--- src/rtl/mic_frontend_pkg.sv ---
// Shared constants, FSM state type and saturation helper for the microphone
// conditioning path.
package constants;

  localparam int SYNTH_WIDTH    = 24;
  localparam int MIC_DC_SHIFT   = 10;
  localparam int MIC_FIFO_DEPTH = 16;

  typedef enum logic [1:0] {
    S_IDLE = 2'd0,
    S_FILT = 2'd1,
    S_GAIN = 2'd2,
    S_PUSH = 2'd3
  } mic_fe_state_t;

  // Clamp a sign-extended value to the signed range of a w-bit word.
  // Callers truncate the result back to w bits.
  function automatic logic signed [63:0] sat_to_width(input logic signed [63:0] v,
                                                      input int w);
    logic signed [63:0] hi;
    logic signed [63:0] lo;
    hi = (64'sd1 <<< (w - 1)) - 64'sd1;
    lo = -(64'sd1 <<< (w - 1));
    if (v > hi) return hi;
    if (v < lo) return lo;
    return v;
  endfunction

endpackage

--- src/rtl/mic_frontend_sync_fifo.sv ---
// First-word-fall-through FIFO. A pop on a full FIFO frees the slot before a
// same-cycle push is judged; a push into an empty FIFO is not popped that cycle.
module sync_fifo #(
  parameter int WIDTH = 24,
  parameter int DEPTH = 16
) (
  input  logic                     clk_in,
  input  logic                     rst_in,
  input  logic                     push_i,
  input  logic [WIDTH-1:0]         push_data_i,
  input  logic                     pop_i,
  output logic [WIDTH-1:0]         head_o,
  output logic                     empty_o,
  output logic                     full_o,
  output logic [$clog2(DEPTH):0]   count_o
);

  localparam int AW = $clog2(DEPTH);

  logic [WIDTH-1:0] mem_q [DEPTH];
  logic [AW-1:0]    wr_ptr_q;
  logic [AW-1:0]    rd_ptr_q;
  logic [AW:0]      count_q;
  logic             pop_ok;
  logic             push_ok;

  assign empty_o = (count_q == '0);
  assign full_o  = (count_q == (AW+1)'(DEPTH));
  assign pop_ok  = pop_i & ~empty_o;
  assign push_ok = push_i & (~full_o | pop_ok);
  assign head_o  = empty_o ? '0 : mem_q[rd_ptr_q];
  assign count_o = count_q;

  // Storage array holds data only, so it carries no reset.
  always_ff @(posedge clk_in) begin
    if (push_ok) mem_q[wr_ptr_q] <= push_data_i;
  end

  // Pointers wrap naturally at DEPTH; occupancy tracks pushes minus pops.
  always_ff @(posedge clk_in or posedge rst_in) begin
    if (rst_in) begin
      wr_ptr_q <= '0;
      rd_ptr_q <= '0;
      count_q  <= '0;
    end else begin
      if (push_ok) wr_ptr_q <= wr_ptr_q + 1'b1;
      if (pop_ok)  rd_ptr_q <= rd_ptr_q + 1'b1;
      case ({push_ok, pop_ok})
        2'b10:   count_q <= count_q + 1'b1;
        2'b01:   count_q <= count_q - 1'b1;
        default: count_q <= count_q;
      endcase
    end
  end

endmodule

--- src/rtl/mic_frontend.sv ---
// Microphone conditioning: captures receiver samples across the bit-clock
// boundary, optional DC-blocking high-pass, saturating power-of-two gain,
// and a FIFO toward the vocoder analysis path.
module mic_frontend
  import constants::*;
#(
  parameter int WIDTH    = SYNTH_WIDTH,
  parameter int DC_SHIFT = MIC_DC_SHIFT,
  parameter int DEPTH    = MIC_FIFO_DEPTH
) (
  input  logic                   clk_in,
  input  logic                   rst_in,
  input  logic [WIDTH-1:0]       sample_in,
  input  logic                   valid_in,
  input  logic                   bypass_dc_in,
  input  logic [3:0]             gain_shift_in,
  output logic [WIDTH-1:0]       m_data_out,
  output logic                   m_valid_out,
  input  logic                   m_ready_in,
  output logic                   overflow_out,
  output logic [$clog2(DEPTH):0] count_out
);

  logic vld_meta_q, vld_sync_q, vld_dly_q;
  logic capture;

  mic_fe_state_t state_q, state_d;

  logic signed [WIDTH-1:0]  x_cur_q, x_prev_q, y_prev_q, res_q, gain_q;
  logic signed [WIDTH+1:0]  x_cur_w, x_prev_w, y_prev_w, y_full;
  logic signed [WIDTH-1:0]  y_sat, filt_res;
  logic signed [WIDTH+14:0] g_ext, g_full;
  logic signed [WIDTH-1:0]  g_sat;

  logic push, fifo_empty, fifo_full, overflow_q;

  // valid_in is launched on the receiver bit clock: two flops to resolve
  // metastability, a third to find the rising edge.
  always_ff @(posedge clk_in or posedge rst_in) begin
    if (rst_in) begin
      vld_meta_q <= 1'b0;
      vld_sync_q <= 1'b0;
      vld_dly_q  <= 1'b0;
    end else begin
      vld_meta_q <= valid_in;
      vld_sync_q <= vld_meta_q;
      vld_dly_q  <= vld_sync_q;
    end
  end

  assign capture = vld_sync_q & ~vld_dly_q;

  // FSM state register.
  always_ff @(posedge clk_in or posedge rst_in) begin
    if (rst_in) state_q <= S_IDLE;
    else        state_q <= state_d;
  end

  // One cycle per stage; edges seen outside IDLE are dropped.
  always_comb begin
    state_d = state_q;
    case (state_q)
      S_IDLE:  if (capture) state_d = S_FILT;
      S_FILT:  state_d = S_GAIN;
      S_GAIN:  state_d = S_PUSH;
      S_PUSH:  state_d = S_IDLE;
      default: state_d = S_IDLE;
    endcase
  end

  // y = x - x_prev + y_prev - y_prev/2^DC_SHIFT with two guard bits.
  assign x_cur_w  = {{2{x_cur_q[WIDTH-1]}}, x_cur_q};
  assign x_prev_w = {{2{x_prev_q[WIDTH-1]}}, x_prev_q};
  assign y_prev_w = {{2{y_prev_q[WIDTH-1]}}, y_prev_q};
  assign y_full   = x_cur_w - x_prev_w + y_prev_w - (y_prev_w >>> DC_SHIFT);
  assign y_sat    = WIDTH'(sat_to_width(64'(y_full), WIDTH));
  assign filt_res = bypass_dc_in ? x_cur_q : y_sat;

  // Gain: up to 15 bits of left shift, then clamp.
  assign g_ext  = {{15{res_q[WIDTH-1]}}, res_q};
  assign g_full = g_ext <<< gain_shift_in;
  assign g_sat  = WIDTH'(sat_to_width(64'(g_full), WIDTH));

  // Pipeline data registers: sample latch, filter result, gain result.
  always_ff @(posedge clk_in) begin
    if (state_q == S_IDLE && capture) x_cur_q <= sample_in;
    if (state_q == S_FILT)            res_q   <= filt_res;
    if (state_q == S_GAIN)            gain_q  <= g_sat;
  end

  // High-pass history; in bypass it tracks the raw input so re-enabling
  // the filter starts from the current signal level.
  always_ff @(posedge clk_in or posedge rst_in) begin
    if (rst_in) begin
      x_prev_q <= '0;
      y_prev_q <= '0;
    end else if (state_q == S_FILT) begin
      x_prev_q <= x_cur_q;
      y_prev_q <= filt_res;
    end
  end

  assign push = (state_q == S_PUSH);

  sync_fifo #(
    .WIDTH (WIDTH),
    .DEPTH (DEPTH)
  ) u_fifo (
    .clk_in      (clk_in),
    .rst_in      (rst_in),
    .push_i      (push),
    .push_data_i (gain_q),
    .pop_i       (m_ready_in),
    .head_o      (m_data_out),
    .empty_o     (fifo_empty),
    .full_o      (fifo_full),
    .count_o     (count_out)
  );

  assign m_valid_out = ~fifo_empty;

  // Sticky drop flag: a full FIFO with no same-cycle pop rejects the push.
  always_ff @(posedge clk_in or posedge rst_in) begin
    if (rst_in)                                 overflow_q <= 1'b0;
    else if (push && fifo_full && !m_ready_in)  overflow_q <= 1'b1;
  end

  assign overflow_out = overflow_q;

endmodule

--- config.mk ---
export PLATFORM = asap7
export DESIGN_NAME = mic_frontend
export DESIGN_NICKNAME = d
export VERILOG_FILES = /design/src/rtl/mic_frontend_pkg.sv /design/src/rtl/mic_frontend_sync_fifo.sv /design/src/rtl/mic_frontend.sv
export SDC_FILE = /design/constraint.sdc
export NUM_CORES = 1
export LEC_CHECK = 0
export BUFFER_PORTS_ARGS = -buffer_cell BUFx4_ASAP7_75t_R
export CAP_MARGIN = 20
export CORE_UTILIZATION = 30
export CORNER = TC
export CTS_BUF_LIST = BUFx8_ASAP7_75t_R
export CTS_CLUSTER_DIAMETER = 15
export CTS_CLUSTER_SIZE = 25
export DETAILED_ROUTE_END_ITERATION = 7
export REMOVE_ABC_BUFFERS = 1
export SYNTH_ARGS = -nofsm -noshare
export SYNTH_HDL_FRONTEND = slang
export SYNTH_SLANG_ARGS = --single-unit
--- constraint.sdc ---
# times in ps, capacitances in fF
create_clock -name clk_in -period 810 [get_ports clk_in]
set_input_delay 162 -clock clk_in [delete_from_list [all_inputs] [get_ports clk_in]]
set_output_delay 162 -clock clk_in [all_outputs]
set_load 5 [all_outputs]
==> impl_metrics.json, run 1 <==
{
  "outcome": "complete, no violations",
  "grtUsagem2_pct": 19.1,
  "start_kind": "flip-flop",
  "tritoncts": "done",
  "async_flop_share_pct": 12.8,
  "num_vias": 29042,
  "min_period_over_period_pct": 92.8,
  "use_m3_pct": 15.1,
  "dpl_cell_area_um2": 425,
  "cp.arrival_ps": 830,
  "place_congestion": 0.573,
  "ys.warnings.count": 1,
  "fmax_mhz": 1330,
  "grt_first_pass_wirelength_um": 14800,
  "final_util_pct": 30.9,
  "slew_headroom_pct": 17.3,
  "worst_pin_slew_ps": 265,
  "routed_wl_um": 10100,
  "synth_area_leaders": "DFFHQNx1 (32%), NAND2x1 (8.5%), OA21x2 (7.9%)",
  "synth_top_cell_by_area": "DFFHQNx1",
  "die_w_um": 39.5,
  "boundaryPins": 64,
  "synthCells": 3299,
  "drc": 0,
  "slew_viol_final": 0,
  "fin_skew_ps": 9.47,
  "root_buffer": "BUFx8",
  "firstDrtPassIters": 4,
  "fp.dieH_um": 39.5,
  "dp_cells": 3542,
  "layoutNonFillerInstCount": 3577,
  "hp-class": "reg2reg",
  "holdBufCountCts": 0,
  "synthDominantCellAreaShare_pct": 31.6,
  "wl_per_cell_um": 2.82,
  "slowest_stage": "FAx1",
  "busiest_layer": "M2",
  "path_class": "reg2reg",
  "drv_cap": 0,
  "ant_nets": 0,
  "min_period_ps": 752,
  "numCtsBuffers": 25,
  "required_ps": 888,
  "synth-seq-cells": 523,
  "ctsResizeCount": 0,
  "fin_area_um2": 430,
  "synth_cell_types": 43,
  "place_hpwl_um": 6330,
  "drive_gt1_share_pct": 27.8,
  "rsz0062_at_grt": "no",
  "port_buffers": 63,
  "grt_start_max_net_pins": 108,
  "syn_to_final_growth_pct": 2.13,
  "clk_path_buf_depth": 3,
  "clkSinkCount": 523,
  "setup_viol": 0,
  "grt.overflow.total": 0,
  "max_stage_delay_ps": 162,
  "grt.total_usage_pct": 7.48,
  "viasPerCell": 8.12,
  "path_cells": "BUFx3 -> FAx1 -> INVx1 -> FAx1 -> XNOR2x1 -> OR4x1 -> OR5x1 -> AO21x1 -> AND2x2 -> NAND2x1 -> OA31x2 -> OR2x2 -> AO221x2",
  "crit_path_frequent_cell": "FAx1",
  "m4_usage_pct": 1.21,
  "grt_pass1_vias": 24612,
  "diodes": 0,
  "synth-seq-area-share_pct": 37.6,
  "final_hold_viol_count": 0,
  "cts_max_level": 1,
  "critPathCaptureType": "flip-flop",
  "die_area_mm2": 0.00156,
  "clk_pin_slew_worst_paths_ps": 30,
  "start_util_pct": 30.2,
  "worstSkewPairLatency_ps": 97,
  "final_nets": 3306,
  "cts_setup_buffers": 0,
  "fp-row-count": 138,
  "synthFlopType": "DFFHQNx1",
  "core-area_mm2": 0.00139,
  "syn-mean-instance-area_um2": 0.128,
  "drt_iter0_drc": 663,
  "critPathMaxFanout": 42,
  "synth_area_um2": 421
}
-- cells by family after synthesis --
logic type | synth area share (%)
AO/OA/AOI/OAI | 27.7
adder cells (fa/ha/maj) | 2.95
flip-flops | 37.6
other | 0.0104
AND/OR/NAND/NOR | 20.5
XOR/XNOR | 2.64
buffers and inverters | 8.59
-- area by class of cell --
type	instances	area [µm²]
sequential	523	158
tie	67	2.93
timing repair buffer	117	11.8
clock inverter	10	0.962
multi-input combinational	2146	227
inverter	343	15.0
fill	6254	964
tap	346	10.1
clock buffer	25	4.37
-- worst max-delay path, delay by kind of cell (launching register included) --
family	cells	cell delay [ps]
compound gates	3	109
buf+inv	2	65
fa+ha+maj	2	213
simple gates	5	207
flops	1	83
xor+xnor	1	45
-- layer usage --
layer / up-vias / routed length (µm)
M2: 16734 / 4240
M6: 0 / 1
M4: 101 / 789
M7: - / 0
M5: 2 / 197
M3: 1373 / 4880
M1: 10832 / -
-- cells in the mapped netlist, types with 31 or more instances --
master / count
AND3x1: 283
NAND2x1: 411
OA211x2: 233
BUFx2: 273
OR2x2: 31
NOR2x1: 46
XNOR2x2: 38
OR3x1: 123
AO21x1: 135
DFFASRHQNx1: 67
OA21x2: 327
DFFHQNx1: 456
INVx1: 343
FAx1: 50
AOI21x1: 240
AND2x2: 44
-- state kept, by name (all words and copies together), names as in the netlist --
name	cells
gain_q	24
vld_sync_q	1
x_cur_q	24
u_fifo.rd_ptr_q	4
state_q	2
vld_dly_q	1
u_fifo.count_o	5
overflow_out	1
u_fifo.wr_ptr_q	4
res_q	24
x_prev_q	24
y_prev_q	24
vld_meta_q	1
u_fifo.mem_q	384
-- path summary, 6_finish.rpt --
path | slack [ps] | cells after the start | endpoint | start
max | 58 | 13 | y_prev_q[4]$_DFFE_PP0P_ | y_prev_q[23]$_DFFE_PP0P_
max in group asynchronous | 592 | 3 | u_fifo.wr_ptr_q[0]$_DFFE_PP0P_ | rst_in
max reg2reg | 58 | 13 | y_prev_q[4]$_DFFE_PP0P_ | y_prev_q[23]$_DFFE_PP0P_
min in group asynchronous | 84 | 2 | x_prev_q[19]$_DFFE_PP0P_ | rst_in
min | 46 | 1 | vld_sync_q$_DFF_PP0_ | vld_meta_q$_DFF_PP0_
min reg2reg | 46 | 1 | vld_sync_q$_DFF_PP0_ | vld_meta_q$_DFF_PP0_
-- stage by stage --
stage          hold slack (ps)  TNS [ps]  setup WS [ps]
2_1_floorplan             46.6    -22605           -883
3_3_place_gp              47.5         0           78.4
3_5_place_dp              47.4         0           70.2
4_1_cts                   46.4         0           64.9
5_1_grt                   47.6         0           39.8
6_report                  46.1         0           58.0
-- cells in the final DEF (no fill, tap or decap), types with 46 or more instances in the layout --
cell and instances:
DFFHQNx1 456, NAND2x1 411, INVx1 347, OA21x2 327, AND3x1 283, AOI21x1 240, OA211x2 233, AO21x1 135
OR3x1 123, DFFASRHQNx1 67, TIEHIx1 67, BUFx4 63, FAx1 50, NOR2x1 46
Power of run 1 is not shown: default switching activity piles up to over one toggle a cycle in this logic, so the estimate is an artifact.
==> inputs of run 2 (changes only) <==
Settings changed: CELL_PAD_IN_SITES_DETAIL_PLACEMENT set to 1, CELL_PAD_IN_SITES_GLOBAL_PLACEMENT set to 1, PLACE_DENSITY_LB_ADDON set to 0.1.
==> run 2 against run 1 <==
Effect of this change: clock skew shrank 0.83 ps; clock-buffer cell count increased by 6; cell count grew 0.50%; die area is the same; hold slack worse by 2.2 ps; non-clock buffer count grew 5; worst setup slack worse by 13 ps; critical endpoint unchanged; largest cell class unchanged.
==> impl_metrics.json, run 2 (same netlist as run 1, synthesis figures left out) <==
{
  "viasPerCell": 8.13,
  "wl_per_cell_um": 3.27,
  "drc": 0,
  "drt_iter0_drc": 501,
  "reg2reg_to": "y_prev_q[4]$_DFFE_PP0P_",
  "cp.arrival_ps": 843,
  "firstDrtPassIters": 6,
  "top_register": "u_fifo.mem_q",
  "n_fill_cell": 7493,
  "core-area_mm2": 0.00139,
  "slew_headroom_pct": 10.8,
  "setup_viol": 0,
  "outcome": "complete, no violations",
  "worst_pin_slew_ps": 286,
  "required_ps": 888,
  "boundaryPins": 64,
  "grt.total_usage_pct": 8.81,
  "cts_max_level": 1,
  "regArea_um2": 158,
  "fin_skew_ps": 8.64,
  "final_hold_viol_count": 0,
  "grt_start_max_net_pins": 108,
  "grt.overflow.total": 0,
  "fp.dieH_um": 39.5,
  "grt_pass1_vias": 27241,
  "drv_cap": 0,
  "place_hpwl_um": 7540,
  "num_vias": 29242,
  "path_class": "reg2reg",
  "layout_common_cells": "DFFHQNx1 (456), NAND2x1 (411), INVx1 (341)",
  "fp-row-count": 138,
  "root_buffer": "BUFx8",
  "routed_wl_um": 11800,
  "cts_setup_buffers": 0,
  "ant_nets": 0,
  "die_w_um": 39.5,
  "min_period_ps": 765,
  "wl_m3_um": 6060,
  "syn_to_final_growth_pct": 3.23,
  "layoutNonFillerInstCount": 3595,
  "drive_gt1_share_pct": 28.4,
  "start_kind": "flip-flop",
  "multi_input_area_um2": 227,
  "startpoint": "y_prev_q[23]$_DFFE_PP0P_",
  "reg2reg_depth": 13,
  "dp_cells": 3547,
  "min_period_over_period_pct": 94.4,
  "clkSinkCount": 523,
  "grt_first_pass_wirelength_um": 17100,
  "m4RoutedLength_um": 472,
  "tritoncts": "done",
  "start_util_pct": 30.2,
  "r2r_slack_ps": 45,
  "diodes": 0,
  "holdBufCountCts": 0,
  "die_area_mm2": 0.00156,
  "m2Wirelength_um": 5050,
  "final_common_cell": "DFFHQNx1",
  "place_congestion": 0.574,
  "port_buffers": 63,
  "rsz0062_at_grt": "no",
  "critPathMaxFanout": 42,
  "slew_viol_final": 0,
  "worstSkewPairLatency_ps": 99,
  "critPathCaptureType": "flip-flop",
  "hp-class": "reg2reg",
  "clk_pin_slew_worst_paths_ps": 26,
  "numCtsBuffers": 29,
  "crit_end": "y_prev_q[4]$_DFFE_PP0P_",
  "fmax_mhz": 1310,
  "largest_register_ffs": 384,
  "ctsResizeCount": 0,
  "reg2reg_from": "y_prev_q[23]$_DFFE_PP0P_",
  "final_nets": 3315,
  "clk_path_buf_depth": 3
}
==> run 2: cell types whose count changed in the layout (fill, tap and decap cells not counted), moves of 2 or more <==
cell and delta:
BUFx3 -2, BUFx6f +7, BUFx8 +6, CKINVDCx5p33 +2, CKINVDCx6p67 +2, INVx1 -6
INVx2 +4, INVx3 +2
==> run 2: worst min path at each step <==
stage	slack (ps)	start	to	cells after the start
2_1_floorplan	47	vld_meta_q$_DFF_PP0_	vld_sync_q$_DFF_PP0_	1
3_3_place_gp	48	vld_meta_q$_DFF_PP0_	vld_sync_q$_DFF_PP0_	1
3_5_place_dp	48	vld_meta_q$_DFF_PP0_	vld_sync_q$_DFF_PP0_	1
4_1_cts	46	vld_sync_q$_DFF_PP0_	vld_dly_q$_DFF_PP0_	1
5_1_grt	49	vld_sync_q$_DFF_PP0_	vld_dly_q$_DFF_PP0_	1
6_report	44	vld_sync_q$_DFF_PP0_	vld_dly_q$_DFF_PP0_	1
==> run 2: layer usage <==
metal / GRT usage, % / vias to the layer above / share of wire [%]
M7: 0 / - / 0
M6: 0 / 2 / 0
M5: 0.971 / 2 / 1.6
M4: 1.03 / 102 / 4.0
M3: 19.4 / 917 / 51
M2: 21.0 / 17362 / 43
M1: - / 10857 / -
==> run 2: per-stage QoR <==
step                utilization [%]  setup TNS [ps]  instance area, µm²  hold WS [ps]  setup WS [ps]
floorplan                         -          -22605                 403          46.6           -883
detailed placement             30.5               0                 426          48.2           55.8
global placement               30.5               0                 426          48.4           58.6
global route                   31.2               0                 435          49.1           22.4
CTS                            31.2               0                 435          46.2           52.7
finish                         31.2               0                 435          43.9           45.1
==> run 2: final cells by class <==
class / count / share of cell area (%)
Clock inverter: 17 / 0.852
Timing Repair Buffer: 122 / 2.91
Clock buffer: 31 / 1.25
Tie cell: 67 / 0.674
Tap cell: 346 / 2.32
Sequential cell: 523 / 36.4
Inverter: 343 / 3.46
Multi-Input combinational cell: 2146 / 52.1
==> run 2: worst max-delay path: stages, from the launching register on <==
cell and delay [ps]:
DFFASRHQNx1 89, BUFx3 45, FAx1 49, INVx1 19, FAx1 157, XOR2x2 70
AND4x1 37, AND5x1 43, INVx1 13, OA21x2 29, XNOR2x1 14, OA31x2 31
OR2x2 68, AO221x2 58
Power of run 2 is left out for the same reason.
